--- src/rtl/micro_sequencer_if.sv ---
// micro_sequencer_if: handshake/bus bundle between the control-unit datapath and the micro-sequencer
//   master: drives START, BR, NXTADD, ZFLAG, OPCODE, MEMBUSY; observes ROMADDR, STALL, HALTED, ILLEGAL, INSTCOUNT
//   slave : the sequencer side of the same signals
interface micro_sequencer_if #(
  parameter int ADDR_W = 5,
  parameter int OPC_W  = 8
);
  logic              START;
  logic              BR;
  logic [ADDR_W-1:0] NXTADD;
  logic              ZFLAG;
  logic [OPC_W-1:0]  OPCODE;
  logic              MEMBUSY;
  logic [ADDR_W-1:0] ROMADDR;
  logic              STALL;
  logic              HALTED;
  logic              ILLEGAL;
  logic [15:0]       INSTCOUNT;
  modport master (
    output START, BR, NXTADD, ZFLAG, OPCODE, MEMBUSY,
    input  ROMADDR, STALL, HALTED, ILLEGAL, INSTCOUNT
  );
  modport slave (
    input  START, BR, NXTADD, ZFLAG, OPCODE, MEMBUSY,
    output ROMADDR, STALL, HALTED, ILLEGAL, INSTCOUNT
  );
endinterface

--- src/rtl/micro_sequencer.sv ---
// micro_sequencer: picks the next microcode ROM address each rising edge (start/halt, dispatch, branch, stall)
//   clk : system clock, rising edge only
//   rst : asynchronous active-high reset
//   bus : micro_sequencer_if.slave -- START/BR/NXTADD/ZFLAG/OPCODE/MEMBUSY in,
//         ROMADDR/STALL/HALTED/ILLEGAL/INSTCOUNT out (all outputs registered)
module micro_sequencer #(
  parameter int ADDR_W = 5,
  parameter int OPC_W  = 8,
  parameter logic [ADDR_W-1:0] FETCH_ADDR    = 5'h00,
  parameter logic [ADDR_W-1:0] IDLE_ADDR     = 5'h1D,
  parameter logic [ADDR_W-1:0] HALT_CODE     = 5'h1E,
  parameter logic [ADDR_W-1:0] DISPATCH_CODE = 5'h1F
) (
  input logic clk,
  input logic rst,
  micro_sequencer_if.slave bus
);
  typedef enum logic [1:0] {IDLE, RUN, HALT} state_t;
  state_t state_q, state_d;
  logic [ADDR_W-1:0] addr_q, addr_d;
  logic stall_q, stall_d, halted_q, halted_d, ill_q, ill_d;
  logic [15:0] cnt_q, cnt_d;
  logic [ADDR_W:0] inc;
  logic bad_opc, to_halt;
  always_comb begin
    state_d  = state_q;
    addr_d   = addr_q;
    stall_d  = 1'b0;
    halted_d = halted_q;
    ill_d    = ill_q;
    cnt_d    = cnt_q;
    to_halt  = 1'b0;
    // one extra bit so stepping past the top of the address space is caught instead of wrapping
    inc      = {1'b0, addr_q} + (ADDR_W+1)'(1);
    bad_opc  = (bus.OPCODE >> ADDR_W) != '0 || bus.OPCODE[ADDR_W-1:0] >= IDLE_ADDR;
    if (state_q != RUN) begin
      addr_d   = IDLE_ADDR;
      halted_d = state_q == HALT;
      if (bus.START) begin
        state_d  = RUN;
        addr_d   = FETCH_ADDR;
        halted_d = 1'b0;
        ill_d    = 1'b0;
        cnt_d    = '0;
      end
    end else if (bus.MEMBUSY) begin
      stall_d = 1'b1;
    end else if (!bus.BR && bus.NXTADD == HALT_CODE) begin
      to_halt = 1'b1;
    end else if (!bus.BR && bus.NXTADD == DISPATCH_CODE) begin
      to_halt = bad_opc;
      ill_d   = ill_q | bad_opc;
      addr_d  = bad_opc ? addr_q : bus.OPCODE[ADDR_W-1:0];
      cnt_d   = bad_opc ? cnt_q : cnt_q + 16'd1;
    end else if (!bus.BR || bus.ZFLAG) begin
      addr_d = bus.NXTADD;
    end else begin
      to_halt = inc >= {1'b0, IDLE_ADDR};
      ill_d   = ill_q | to_halt;
      addr_d  = inc[ADDR_W-1:0];
    end
    if (to_halt) begin
      state_d  = HALT;
      addr_d   = IDLE_ADDR;
      halted_d = 1'b1;
    end
  end
  always_ff @(posedge clk or posedge rst) begin
    if (rst) begin
      state_q  <= IDLE;
      addr_q   <= IDLE_ADDR;
      stall_q  <= 1'b0;
      halted_q <= 1'b0;
      ill_q    <= 1'b0;
      cnt_q    <= '0;
    end else begin
      state_q  <= state_d;
      addr_q   <= addr_d;
      stall_q  <= stall_d;
      halted_q <= halted_d;
      ill_q    <= ill_d;
      cnt_q    <= cnt_d;
    end
  end
  assign bus.ROMADDR   = addr_q;
  assign bus.STALL     = stall_q;
  assign bus.HALTED    = halted_q;
  assign bus.ILLEGAL   = ill_q;
  assign bus.INSTCOUNT = cnt_q;
endmodule

--- src/flat_wrapper.sv ---
// flat-port wrapper written by rule: the top's interface ports become plain ports
module micro_sequencer_flat 
#(
  parameter int ADDR_W = 5,
  parameter int OPC_W  = 8,
  parameter logic [ADDR_W-1:0] FETCH_ADDR    = 5'h00,
  parameter logic [ADDR_W-1:0] IDLE_ADDR     = 5'h1D,
  parameter logic [ADDR_W-1:0] HALT_CODE     = 5'h1E,
  parameter logic [ADDR_W-1:0] DISPATCH_CODE = 5'h1F
)
  (clk, rst, bus_START, bus_BR, bus_NXTADD, bus_ZFLAG, bus_OPCODE, bus_MEMBUSY, bus_ROMADDR, bus_STALL, bus_HALTED, bus_ILLEGAL, bus_INSTCOUNT);
  micro_sequencer_if #(.ADDR_W(ADDR_W), .OPC_W(OPC_W)) bus_i ();
  input logic clk;
  input logic rst;
  input wire logic [$bits(bus_i.START)-1:0] bus_START;
  input wire logic [$bits(bus_i.BR)-1:0] bus_BR;
  input wire logic [$bits(bus_i.NXTADD)-1:0] bus_NXTADD;
  input wire logic [$bits(bus_i.ZFLAG)-1:0] bus_ZFLAG;
  input wire logic [$bits(bus_i.OPCODE)-1:0] bus_OPCODE;
  input wire logic [$bits(bus_i.MEMBUSY)-1:0] bus_MEMBUSY;
  output wire logic [$bits(bus_i.ROMADDR)-1:0] bus_ROMADDR;
  output wire logic [$bits(bus_i.STALL)-1:0] bus_STALL;
  output wire logic [$bits(bus_i.HALTED)-1:0] bus_HALTED;
  output wire logic [$bits(bus_i.ILLEGAL)-1:0] bus_ILLEGAL;
  output wire logic [$bits(bus_i.INSTCOUNT)-1:0] bus_INSTCOUNT;
  assign bus_i.START = bus_START;
  assign bus_i.BR = bus_BR;
  assign bus_i.NXTADD = bus_NXTADD;
  assign bus_i.ZFLAG = bus_ZFLAG;
  assign bus_i.OPCODE = bus_OPCODE;
  assign bus_i.MEMBUSY = bus_MEMBUSY;
  assign bus_ROMADDR = bus_i.ROMADDR;
  assign bus_STALL = bus_i.STALL;
  assign bus_HALTED = bus_i.HALTED;
  assign bus_ILLEGAL = bus_i.ILLEGAL;
  assign bus_INSTCOUNT = bus_i.INSTCOUNT;
  micro_sequencer #(.ADDR_W(ADDR_W), .OPC_W(OPC_W), .FETCH_ADDR(FETCH_ADDR), .IDLE_ADDR(IDLE_ADDR), .HALT_CODE(HALT_CODE), .DISPATCH_CODE(DISPATCH_CODE)) u_core (.clk(clk), .rst(rst), .bus(bus_i));
endmodule
--- config.mk ---
export PLATFORM = ihp-sg13g2
export DESIGN_NAME = micro_sequencer_flat
export DESIGN_NICKNAME = d
export VERILOG_FILES = /design/src/rtl/micro_sequencer_if.sv /design/src/rtl/micro_sequencer.sv /design/src/flat_wrapper.sv
export SDC_FILE = /design/constraint.sdc
export NUM_CORES = 1
export LEC_CHECK = 0
export ABC_AREA = 1
export BUFFER_PORTS_ARGS = -buffer_cell sg13g2_buf_4
export CORE_UTILIZATION = 25
export CTS_BUF_LIST = sg13g2_buf_8 sg13g2_buf_16
export DETAILED_ROUTE_END_ITERATION = 7
export PLACE_DENSITY = 0.52
export RECOVER_POWER = 50
export SYNTH_ARGS = -nofsm -noshare
export SYNTH_HDL_FRONTEND = slang
export SYNTH_SLANG_ARGS = --single-unit
--- constraint.sdc ---
create_clock -name clk -period 2.7 [get_ports clk]
set_input_delay 0.27 -clock clk [delete_from_list [all_inputs] [get_ports clk]]
set_output_delay 0.27 -clock clk [all_outputs]
set_load 0.05 [all_outputs]
-- Word-level counts from Yosys, hierarchy flattened
Cells that the tools add are included.
- register bits after elaboration: 26
- bits of input ports: 19
- output and inout bits: 24
- logic and storage cells: 70
- $add $sub $neg: 2
- magnitude comparators: 2
- eq/ne operators: 12
- multiplexer cells: 33
- bitwise logic cells: 2
- reductions and logical operators: 13
- operators by type and width (kind ; number):
    2-to-1 mux 16 bit ; 6
    2-to-1 mux 5 bit ; 8
    adder 16 x 1 -> 16 bit (second input constant) ; 1
    2-to-1 mux 1 bit ; 16
    equality test 5 bit (second input constant) ; 2
    inequality test 3 x 1 -> 1 bit (second input constant) ; 3
    nonzero test 8 bit ; 1
    adder 5 x 1 -> 6 bit (second input constant) ; 1
    greater-or-equal comparator 6 x 5 -> 1 bit (second input constant) ; 1
    2-to-1 mux 2 bit ; 3
    inequality test 2 x 1 -> 1 bit (second input constant) ; 3
    nonzero test 2 bit ; 3
    greater-or-equal comparator 5 bit (second input constant) ; 1
    AND reduction 5 bit ; 1
    inequality test 2 bit (second input constant) ; 2
    inequality test 4 bit (second input constant) ; 1
    AND reduction 4 bit ; 1
    AND reduction 3 bit ; 1
    equality test 2 bit (second input constant) ; 1
    logical AND 1 bit ; 2
    logical OR 1 bit ; 2
    bitwise OR 1 bit ; 2
    AND reduction 2 bit ; 1
    zero test 1 bit ; 1

-- Longest topological paths before layout
Gate-level depths: netlist of the first run.
- depth after elaboration: 9
- depth in mapped cells: 11
- gate-level depth less buffers: 10

-- Worst setup path before layout of the first run
OpenSTA, ideal clock, no wires.
- path kind: register to register
- start point: reg u_core.cnt_q[7] (netlist: u_core.bus.INSTCOUNT[7])
- end point: reg u_core.cnt_q[15] (netlist: u_core.bus.INSTCOUNT[15])
- library setup time: 0.120 ns
- data arrival time: 1.085 ns
- data required time: 2.580 ns
- slack: 1.495 ns
- stages on the path, launching flop included: 9
- buffers on the path: 0
- cells stage by stage: dfrbpq_1 nand2_1 nor3_2 nand2_1 nor3_1 nand3_1 nand2_1 nand2_1 nor2b_1
- longest elaborated chain between the ends: 6
- ends and longest elaborated chain (what ; line ; text):
    start, declared ; micro_sequencer.sv:22 ; logic [15:0] cnt_q, cnt_d;
    start signal, assigned ; micro_sequencer.sv:82 ; cnt_q <= cnt_d;
    adder 16 x 1 -> 16 bit ; micro_sequencer.sv:54 ; cnt_d = bad_opc ? cnt_q : cnt_q + 16'd1;
    2-to-1 mux 16 bit ; micro_sequencer.sv:54 ;
    2-to-1 mux 16 bit ; micro_sequencer.sv:50 ; end else if (!bus.BR && bus.NXTADD == DISPATCH_CODE) begin
    2-to-1 mux 16 bit ; micro_sequencer.sv:48 ; end else if (!bus.BR && bus.NXTADD == HALT_CODE) begin
    2-to-1 mux 16 bit ; micro_sequencer.sv:46 ; end else if (bus.MEMBUSY) begin
    2-to-1 mux 16 bit ; micro_sequencer.sv:36 ; if (state_q != RUN) begin
No other way between the ends. The select of a mux whose other input is x is not followed.
A chain may end at the register's enable or synchronous reset.

-- Final worst setup path of the first run
- start point: reg u_core.state_q[1]
- end point: reg u_core.cnt_q[8] (netlist: u_core.bus.INSTCOUNT[8])
- longest elaborated chain between the ends: 3
- elaborated cells on any way between the ends: 8
- those cells by class: eq/ne: 5; mux: 1; reduce/logical: 2
- ends and longest elaborated chain (what ; line ; text):
    start, declared ; micro_sequencer.sv:19 ; state_t state_q, state_d;
    start signal, assigned ; micro_sequencer.sv:77 ; state_q <= state_d;
    inequality test 2 x 1 -> 1 bit (*) ; micro_sequencer.sv:36 ;
    inequality test 2 bit (no line), or another cell as far along ; -- ;
    AND reduction 5 bit (no line) ; -- ;
Every way passes the cells marked *; elsewhere a longest branch is shown, timed or not.

==> results of run 1 <==
layout make-up:
class                      instances  area share (%)
sequential                        26            37.1
multi-input combinational        151            37.4
inverter                          30            5.07
clock buffer                       5            3.44
timing repair buffer              49            16.7
clock inverter                     2           0.317
power by group through the flow:
stage | Combinational, mW | Clock (mW) | Sequential (mW)
after global routing | 0.440 | 0.259 | 0.691
after detailed placement | 0.440 | 0 | 0.688
after global placement | 0.434 | 0 | 0.691
after CTS | 0.439 | 0.243 | 0.686
final | 0.401 | 0.237 | 0.680
after floorplan | 0.203 | 0 | 0.766
registers in the layout (all words and copies together) (netlist names):
name                  count
u_core.bus.HALTED         1
u_core.state_q            2
u_core.bus.ILLEGAL        1
u_core.bus.STALL          1
u_core.bus.INSTCOUNT     16
u_core.bus.ROMADDR        5
cells in the mapped netlist:
cell type	number	share of area (%)
xnor2_1	1	0.52
nand3_1	17	5.5
a21oi_1	15	4.9
nand2b_1	4	1.3
buf_8	3	2.5
nor3_2	1	0.58
dfrbpq_1	26	45
inv_2	3	0.78
nor3_1	6	1.9
a22oi_1	3	1.2
nor2b_1	7	2.3
nand4_1	5	1.9
o21ai_1	17	5.5
nand2_2	3	1.2
nor2_2	1	0.39
inv_4	1	0.39
nor2_1	32	8.3
nand2_1	38	9.8
xor2_1	1	0.52
inv_1	26	5.1
how the worst min path moves through the flow:
stage	startpoint	endpoint	depth (start not counted)
2_1_floorplan	u_core.bus.ROMADDR[4]$_DFFE_PP1P_	u_core.bus.ROMADDR[4]$_DFFE_PP1P_	2
3_3_place_gp	u_core.bus.ROMADDR[4]$_DFFE_PP1P_	u_core.bus.ROMADDR[4]$_DFFE_PP1P_	2
3_5_place_dp	u_core.bus.ROMADDR[4]$_DFFE_PP1P_	u_core.bus.ROMADDR[4]$_DFFE_PP1P_	2
4_1_cts	bus_START	u_core.state_q[1]$_DFFE_PP0P_	2
5_1_grt	bus_START	u_core.state_q[1]$_DFFE_PP0P_	2
6_report	bus_START	u_core.state_q[1]$_DFFE_PP0P_	2
placed cells by master, fill, tap and decap left out, drive strengths merged, types with 3 or more instances in the layout:
master,n
a21oi,15
a22oi,3
buf,53
dfrbpq,26
inv,32
nand2,41
nand2b,4
nand3,17
nand4,5
nor2,33
nor2b,7
nor3,7
o21ai,17
worst register-to-register path, stage delays in order (launching register included):
cell and delay [ns]:
dfrbpq_1 0.21, inv_4 0.04, nand2_2 0.07, inv_2 0.07
nor2_1 0.22, inv_2 0.15, nand2_2 0.10, buf_1 0.15
buf_1 0.15, nand2_2 0.09, nor2b_1 0.07, nor2_1 0.04
nor2_1 0.05
stage by stage:
stage / instance area, µm² / hold WS, ns / utilization, % / total power [mW] / std cells
after floorplan: 2800 / 0.271 / - / 0.970 / 210
after global placement: 3390 / 0.291 / 31.6 / 1.12 / 256
after detailed placement: 3390 / 0.293 / 31.6 / 1.13 / 256
after CTS: 3520 / 0.275 / 32.8 / 1.37 / 263
after global routing: 3430 / 0.269 / 32.0 / 1.39 / 263
final: 3430 / 0.280 / 32.0 / 1.32 / 263
routing by layer:
metal | vias up | global-route usage, %
Metal5 | - | 0
Metal4 | 0 | 0
Metal3 | 14 | 7.47
Metal2 | 671 | 10.6
Metal1 | 813 | -
cell families after synthesis:
kind of cell           count (synthesis)  share of synthesized area [%]
XOR/XNOR                               2                           1.04
AND/OR/NAND/NOR                      114                           33.2
flip-flops                            26                           45.5
AO/OA/AOI/OAI                         35                           11.5
buffers and inverters                 33                           8.74
==> summary.txt, run 1 <==
Global routing
  – Antenna violations before repair: 0
  – Vias in the first global route: 1,584
  – Largest net degree at the start of global routing: 9
  – Total grt overflow: 0
  – Global-route usage over all layers: 4.42%
  – First-pass GRT wire length: 9.84 mm

Routing
  – Drt pass-1 iters: 4
  – Initial DRC count: 86
  – Post-detailed-route DRC marker count: 0
  – Vias: 1,498
  – Max layer used: Metal4
  – DRT antenna net count: 0
  – Detailed Route WL: 6.12 mm
  – Wire per inst: 23.3 µm
  – Metal4 WL: 54 µm
  – Wire length on Metal2: 3.16 mm
  – Metal3 wire len: 2.91 mm
  – Vias/cell: 5.70

Floorplan
  – Tap cells: 0
  – Die X-Extent: 141 µm
  – # IOs: 43
  – Number of core rows: 27
  – Starting Density: 26.1%
  – Die height: 141 µm
  – Full die area: 19,800 µm²
  – Core area: 10,700 µm²

CTS
  – Post-CTS Resized: 0
  – H-tree levels: 2
  – TritonCTS buffer count: 5
  – Clock slew at reported path FFs: 0.03 ns
  – Setup Buffers After CTS: 0
  – Max Root-Sink Buffers: 2
  – Number of hold buffers added after CTS: 0
  – CTS sink cnt: 26
  – Clk Latency, worst-skew pair: 0.14 ns
  – Root Driver: buf_8
  – CTS tree: done

STA
  – RSZ-0062 raised after global routing: false
  – Clock Skews: 0.00236 ns
  – Final hold violation count: 0
  – Crit path time final: 1.55 ns
  – Worst-margin pin slew: 0.267 ns
  – Fin worst setup slack: 1.15 ns
  – Final Slew Violations: 0
  – Setup TNS Final: 0 ns
  – Final setup viols: 0
  – Max-fanout violation count: 0
  – Fmax: 647 MHz
  – Fin crit share: 57.3%
  – Slew HR: 89.3%

Final layout
  – Area of the multi-input gates: 1280 µm²
  – Fin nets: 282
  – Diode count: 0
  – Area delta synth->final: 22.5%
  – Share of cells above drive strength 1: 16.3%
  – FF+latch area: 1270 µm²
  – Fill count: 750

Hold path
  – Hold Crit Class: in2reg

Critical path
  – Critical path class: reg2reg
  – Worst r2r path cells: 12
  – Critical path startpoint: u_core.state_q[1]$_DFFE_PP0P_
  – Slowest-stage cell, CP: nor2_1
  – Startpoint types: flop
  – R2r startpoint: u_core.state_q[1]$_DFFE_PP0P_
  – Worst Path Max Fanout: 8
  – Worst Path Required: 2.72 ns
  – Critical Path AT: 1.57 ns
  – Crit-path cells: inv_4, nand2_2, inv_2, nor2_1, inv_2, nand2_2, buf_1, buf_1, nand2_2, nor2b_1, nor2_1, nor2_1
  – Largest delay share family, worst path: simple AND/OR/NAND/NOR gates
  – Worst setup endpoint: u_core.bus.INSTCOUNT[8]$_DFFE_PP0P_
  – Flop-to-flop setup slack: 1.15 ns
  – Buf+Inv Stages, Crit Path: 5
  – Reg2reg end: u_core.bus.INSTCOUNT[8]$_DFFE_PP0P_
  – CP max stage delay: 0.22 ns
  – WP depth: 12
  – CP Capture Type: flop

Logic synthesis
  – #FFs+latches synth: 26
  – Cell Area, Synth: 2800 µm²
  – Yosys warning count: 1
  – Synth Net Count: 229
  – Cells after Synth: 210
  – Average cell area after synthesis: 13.3 µm²
  – Distinct cells, synth: 20
  – Register area share after synthesis: 45.5%

Place
  – # port buffers: 42
  – Final Wtd Congestion: 0.524
  – DPL Wire Length: 5.01 mm
  – Dpl ws: 1.16 ns

Pwr
  – Comb power frac: 30.4%
  – Switching Fraction: 31.7%
  – Pwr per Cell Area: 384 nW/µm²
  – Int Pwr: 0.900 mW
  – Sw power: 0.417 mW
  – Clock power frac: 18.0%
  – Flop pwr share: 51.6%
  – Leak: 466 nW
  – Max IR drop VDD: 4.03 mV

Outcome
  – Status: complete, no violations

Run
  – Maxcap violations: 0
(Power assumes the default switching activity.)
==> run 2, diff against run 1 <==
clock period = 1.6 ns   (was 2.7 ns; I/O delays follow)
==> run 2 against run 1 <==
Net effect: non-clock buffer count increased by 1; sequential power increased by 68%; clock skew decreased by 0.0012 ns; via count decreased by 3.4%; clock-buffer cell count unchanged; clock power increased by 64%; wire length decreased by 6.8%; critical path depth decreased by 3.
==> summary.txt, run 2 (synthesized netlist as in run 1, its figures left out) <==
Critical path
  – R2r startpoint: u_core.state_q[1]$_DFFE_PP0P_ (unchanged)
  – CP max stage delay: 0.20 ns (was 0.22 ns)
  – Flop-to-flop setup slack: 0.36 ns (was 1.15 ns)
  – Critical path class: reg2reg (unchanged)
  – Largest delay share family, worst path: simple AND/OR/NAND/NOR gates (unchanged)
  – Worst setup endpoint: u_core.bus.INSTCOUNT[9]$_DFFE_PP0P_ (was u_core.bus.INSTCOUNT[8]$_DFFE_PP0P_)
  – Slowest-stage cell, CP: dfrbpq_1 (was nor2_1)
  – Critical Path AT: 1.25 ns (was 1.57 ns)
  – Crit-path cells: inv_4, nand2_2, nor2_2, nand3_1, nand2_2, buf_2, buf_1, nand3_1, o21ai_1 (was inv_4, nand2_2, inv_2, nor2_1, inv_2, nand2_2, buf_1, buf_1, nand2_2, nor2b_1, nor2_1, nor2_1)
  – Worst Path Max Fanout: 7 (was 8)
  – CP Capture Type: flop (unchanged)
  – Buf+Inv Stages, Crit Path: 3 (was 5)
  – Startpoint types: flop (unchanged)
  – Reg2reg end: u_core.bus.INSTCOUNT[9]$_DFFE_PP0P_ (was u_core.bus.INSTCOUNT[8]$_DFFE_PP0P_)
  – WP depth: 9 (was 12)
  – Worst Path Required: 1.61 ns (was 2.72 ns)
  – Worst r2r path cells: 9 (was 12)
  – Critical path startpoint: u_core.state_q[1]$_DFFE_PP0P_ (unchanged)

Floorplan
  – Number of core rows: 27 (unchanged)
  – Die X-Extent: 141 µm (unchanged)
  – # IOs: 43 (unchanged)
  – Die height: 141 µm (unchanged)
  – Core area: 10,700 µm² (unchanged)
  – Full die area: 19,800 µm² (unchanged)
  – Tap cells: 0 (unchanged)
  – Starting Density: 26.1% (unchanged)

CTS
  – CTS tree: done (unchanged)
  – Number of hold buffers added after CTS: 0 (unchanged)
  – CTS sink cnt: 26 (unchanged)
  – H-tree levels: 2 (unchanged)
  – Post-CTS Resized: 0 (unchanged)
  – TritonCTS buffer count: 5 (unchanged)
  – Clk Latency, worst-skew pair: 0.14 ns (about the same)
  – Setup Buffers After CTS: 0 (unchanged)
  – Root Driver: buf_8 (unchanged)
  – Max Root-Sink Buffers: 2 (unchanged)
  – Clock slew at reported path FFs: 0.03 ns (about the same)

Place
  – DPL Wire Length: 4.78 mm (was 5.01 mm)
  – Post-placement cell count: 257 (was 256)
  – Placed Area: 3400 µm² (was 3390 µm²)
  – Final Wtd Congestion: 0.523 (was 0.524)
  – Dpl ws: 0.302 ns (was 1.16 ns)
  – # port buffers: 42 (unchanged)

STA
  – Max-fanout violation count: 0 (unchanged)
  – Worst-margin pin slew: 0.260 ns (was 0.267 ns)
  – Crit path time final: 1.24 ns (was 1.55 ns)
  – RSZ-0062 raised after global routing: false (unchanged)
  – Fmax: 807 MHz (was 647 MHz)
  – Slew HR: 89.6% (was 89.3%)
  – Clock Skews: 0.00117 ns (was 0.00236 ns)
  – Fin crit share: 77.4% (was 57.3%)
  – Setup TNS Final: 0 ns (unchanged)
  – Fin worst setup slack: 0.361 ns (was 1.15 ns)
  – Final setup viols: 0 (unchanged)
  – Final Slew Violations: 0 (unchanged)
  – Final hold violation count: 0 (unchanged)
  – Hold_ws: 0.171 ns (was 0.280 ns)

Pwr
  – Total Power: 2.19 mW (was 1.32 mW)
  – Max IR drop VDD: 6.14 mV (was 4.03 mV)
  – Leak: 470 nW (was 466 nW)
  – Pwr per Cell Area: 647 nW/µm² (was 384 nW/µm²)

Global routing
  – Antenna violations before repair: 0 (unchanged)
  – Largest net degree at the start of global routing: 9 (unchanged)
  – Global-route usage over all layers: 4.07% (was 4.42%)
  – First-pass GRT wire length: 9.13 mm (was 9.84 mm)
  – Vias in the first global route: 1,500 (was 1,584)
  – Total grt overflow: 0 (unchanged)

Final layout
  – Final instance area: 3390 µm² (was 3430 µm²)
  – Fin nets: 283 (was 282)
  – Post-Route Utilization: 31.6% (was 32.0%)
  – Share of cells above drive strength 1: 14.0% (was 16.3%)
  – Diode count: 0 (unchanged)
  – Commonest non-fill, non-tap cell in the layout: nand2_1 (unchanged)
  – Most frequent cells in the layout: 38 x nand2_1, 32 x nor2_1, 28 x inv_1 (was 38 x nand2_1, 32 x nor2_1, 29 x buf_4)
  – Max reg flops: 16 (unchanged)
  – Final cell count without fillers: 264 (was 263)
  – Area delta synth->final: 20.9% (was 22.5%)

Routing
  – Vias: 1,447 (was 1,498)
  – Vias/cell: 5.48 (was 5.70)
  – DRT antenna net count: 0 (unchanged)
  – Metal4 WL: 37 µm (was 54 µm)
  – Metal3 wire len: 2.80 mm (was 2.91 mm)
  – Post-detailed-route DRC marker count: 0 (unchanged)
  – Detailed Route WL: 5.70 mm (was 6.12 mm)
  – Wire length on Metal2: 2.87 mm (was 3.16 mm)
  – Drt pass-1 iters: 4 (unchanged)
  – Wire per inst: 21.6 µm (was 23.3 µm)
  – Initial DRC count: 67 (was 86)

Outcome
  – Status: complete, no violations (unchanged)

Run
  – Maxcap violations: 0 (unchanged)

Hold path
  – Hold Crit Class: in2reg (unchanged)
## run 2: area by class of cell
class,instances,area (µm²)
fillers,743,7340
multi-input cells,151,1280
flip-flops and latches,26,1270
repair buffers,50,526
inverters,30,174
clock buffers,5,118
clock inverters,2,10.9
## run 2: worst reg2reg max path: stages (launching register included)
cell and delay (ns):
dfrbpq_1 0.20, inv_4 0.03, nand2_2 0.07, nor2_2 0.12, nand3_1 0.16, nand2_2 0.10, buf_2 0.13, buf_1 0.14
nand3_1 0.11, o21ai_1 0.05
## run 2: worst min-delay path by stage
stage	from	to	slack (ns)	cells past startpoint
global route	bus_START	u_core.state_q[1]$_DFFE_PP0P_	0.17	2
floorplan	bus_START	u_core.state_q[1]$_DFFE_PP0P_	0.23	1
detailed placement	u_core.bus.ROMADDR[4]$_DFFE_PP1P_	u_core.bus.ROMADDR[4]$_DFFE_PP1P_	0.29	2
CTS	bus_START	u_core.state_q[1]$_DFFE_PP0P_	0.16	2
finish	bus_START	u_core.state_q[1]$_DFFE_PP0P_	0.17	2
global placement	u_core.bus.ROMADDR[4]$_DFFE_PP1P_	u_core.bus.ROMADDR[4]$_DFFE_PP1P_	0.29	2
## run 2: power by group
group          total, mW  switching, mW  internal (mW)
logic              0.656          0.463          0.193
clock network      0.389          0.154          0.234
registers           1.14         0.0655           1.08
total               2.19          0.682           1.51
## run 2: metal layers
layer	global-route usage, %	part of all wire (%)	up-vias
Metal1	-	-	808
Metal2	9.40	50	627
Metal3	7.12	49	12
Metal4	0	0.65	0
Metal5	0	0	-
==> run 3, diff against run 2 <==
clock period = 1.3 ns   (was 1.6 ns; I/O delays follow)
==> run 3 against run 2 <==
Net effect: sequential cell count did not move; highest routed layer unchanged; combinational power rose by 30%; clock skew rose by 0.00074 ns; core utilization rose by 1.4 points; largest power group unchanged; largest cell class unchanged.
==> summary.txt, run 3 (synthesized netlist as in run 1, its figures left out) <==
Pwr
  – Pwr per Cell Area: 778 nW/µm² (was 647 nW/µm²)
  – Leak: 460 nW (was 470 nW)
  – Total Power: 2.75 mW (was 2.19 mW)
  – Max IR drop VDD: 6.17 mV (was 6.14 mV)

Final layout
  – Share of cells above drive strength 1: 16.0% (was 14.0%)
  – Final cell count without fillers: 275 (was 264)
  – Max reg flops: 16 (unchanged)
  – Fin nets: 294 (was 283)
  – Commonest non-fill, non-tap cell in the layout: nand2_1 (unchanged)
  – Diode count: 0 (unchanged)
  – Most frequent cells in the layout: 38 x nand2_1, 32 x nor2_1, 30 x buf_1 (was 38 x nand2_1, 32 x nor2_1, 28 x inv_1)
  – Area delta synth->final: 26.2% (was 20.9%)
  – Fill count: 753 (was 743)

Critical path
  – Worst Path Required: 1.31 ns (was 1.61 ns)
  – Critical path startpoint: u_core.bus.INSTCOUNT[2]$_DFFE_PP0P_ (was u_core.state_q[1]$_DFFE_PP0P_)
  – Critical Path AT: 1.17 ns (was 1.25 ns)
  – Worst Path Max Fanout: 7 (unchanged)
  – Flop-to-flop setup slack: 0.14 ns (was 0.36 ns)
  – R2r startpoint: u_core.bus.INSTCOUNT[2]$_DFFE_PP0P_ (was u_core.state_q[1]$_DFFE_PP0P_)
  – CP Capture Type: flop (unchanged)
  – Critical path class: reg2reg (unchanged)
  – Startpoint types: flop (unchanged)
  – Reg2reg end: u_core.bus.INSTCOUNT[10]$_DFFE_PP0P_ (was u_core.bus.INSTCOUNT[9]$_DFFE_PP0P_)
  – Worst r2r path cells: 8 (was 9)

Global routing
  – First-pass GRT wire length: 9.55 mm (was 9.13 mm)
  – Global-route usage over all layers: 4.27% (was 4.07%)
  – Total grt overflow: 0 (unchanged)
  – Largest net degree at the start of global routing: 9 (unchanged)
  – Vias in the first global route: 1,565 (was 1,500)
  – Antenna violations before repair: 0 (unchanged)

Floorplan
  – Number of core rows: 27 (unchanged)
  – Starting Density: 26.1% (unchanged)
  – Tap cells: 0 (unchanged)
  – # IOs: 43 (unchanged)
  – Die height: 141 µm (unchanged)
  – Core area: 10,700 µm² (unchanged)
  – Full die area: 19,800 µm² (unchanged)
  – Die X-Extent: 141 µm (unchanged)

STA
  – RSZ-0062 raised after global routing: false (unchanged)
  – Fin crit share: 89.0% (was 77.4%)
  – Crit path time final: 1.16 ns (was 1.24 ns)
  – Final Slew Violations: 0 (unchanged)
  – Worst-margin pin slew: 0.302 ns (was 0.260 ns)
  – Setup TNS Final: 0 ns (unchanged)
  – Clock Skews: 0.00191 ns (was 0.00117 ns)
  – Final hold violation count: 0 (unchanged)
  – Slew HR: 88.0% (was 89.6%)
  – Max-fanout violation count: 0 (unchanged)
  – Final setup viols: 0 (unchanged)
  – Fin worst setup slack: 0.143 ns (was 0.361 ns)
  – Fmax: 864 MHz (was 807 MHz)

Hold path
  – Hold depth: 2 (unchanged)
  – Worst Hold Endpoint: u_core.state_q[1]$_DFFE_PP0P_ (unchanged)
  – Hold Crit Class: in2reg (unchanged)
  – Hold Startpoint: bus_START (unchanged)

CTS
  – Max Root-Sink Buffers: 2 (unchanged)
  – CTS sink cnt: 26 (unchanged)
  – Clock slew at reported path FFs: 0.03 ns (about the same)
  – Setup Buffers After CTS: 0 (unchanged)
  – Post-CTS Resized: 0 (unchanged)
  – Clk Latency, worst-skew pair: 0.14 ns (about the same)
  – H-tree levels: 2 (unchanged)
  – Root Driver: buf_8 (unchanged)
  – Number of hold buffers added after CTS: 0 (unchanged)
  – CTS tree: done (unchanged)
  – TritonCTS buffer count: 5 (unchanged)

Place
  – Dpl ws: 0.111 ns (was 0.302 ns)
  – DPL Wire Length: 4.91 mm (was 4.78 mm)
  – Post-placement cell count: 267 (was 257)
  – Final Wtd Congestion: 0.514 (was 0.523)
  – # port buffers: 42 (unchanged)

Routing
  – Post-detailed-route DRC marker count: 0 (unchanged)
  – DRT antenna net count: 0 (unchanged)
  – Detailed Route WL: 5.91 mm (was 5.70 mm)
  – Drt pass-1 iters: 4 (unchanged)
  – Vias/cell: 5.38 (was 5.48)
  – Initial DRC count: 51 (was 67)
  – Vias: 1,479 (was 1,447)
  – Wire per inst: 21.5 µm (was 21.6 µm)

Outcome
  – Status: complete, no violations (unchanged)

Run
  – Maxcap violations: 0 (unchanged)
run 3: cell types whose count changed in the layout (fill, tap and decap cells not counted):
cell | before | now
buf_4 | 21 | 29
buf_1 | 26 | 30
buf_2 | 2 | 0
buf_8 | 5 | 6
run 3: per-stage QoR:
step,area [µm²],utilization (%),hold slack [ns]
finish,3540,33.0,0.139
global route,3540,33.0,0.131
CTS,3620,33.7,0.134
detailed placement,3490,32.5,0.287
global placement,3490,32.5,0.284
floorplan,2800,-,0.204
run 3: worst max-delay path by stage:
stage,depth (start not counted),to
5_1_grt,8,u_core.bus.INSTCOUNT[10]$_DFFE_PP0P_
2_1_floorplan,8,u_core.bus.INSTCOUNT[15]$_DFFE_PP0P_
6_report,8,u_core.bus.INSTCOUNT[10]$_DFFE_PP0P_
3_3_place_gp,10,u_core.bus.INSTCOUNT[1]$_DFFE_PP0P_
4_1_cts,8,u_core.bus.INSTCOUNT[10]$_DFFE_PP0P_
3_5_place_dp,12,u_core.bus.INSTCOUNT[15]$_DFFE_PP0P_
run 3: layer usage:
layer | GRT usage, % | up-vias | routed length (µm) | share of wire (%)
Metal1 | - | 834 | - | -
Metal5 | 0 | - | 0 | 0
Metal2 | 9.73 | 638 | 3000 | 51
Metal3 | 7.57 | 7 | 2880 | 49
Metal4 | 0 | 0 | 28 | 0.47
run 3: final cells by class:
| class | count | area [µm²] | share of cell area (%) |
|---|---|---|---|
| timing repair buffer | 61 | 677 | 19.1 |
| clock inverter | 2 | 10.9 | 0.308 |
| inverter | 30 | 174 | 4.93 |
| multi-input combinational | 151 | 1280 | 36.3 |
| clock buffer | 5 | 118 | 3.34 |
| sequential | 26 | 1270 | 36.0 |
run 3: report_power, final:
group	total, mW	internal [mW]	switching, mW
logic	0.855	0.275	0.580
registers	1.41	1.33	0.0837
clock network	0.483	0.289	0.194
run 3: critical path, cell delays in order (launching register included):
cell and delay (ns):
dfrbpq_1 0.23, nand2_1 0.10, nor2_1 0.10, nand2_1 0.11, inv_2 0.09, nand4_1 0.17
a21oi_1 0.11, nand3_1 0.08, o21ai_1 0.05
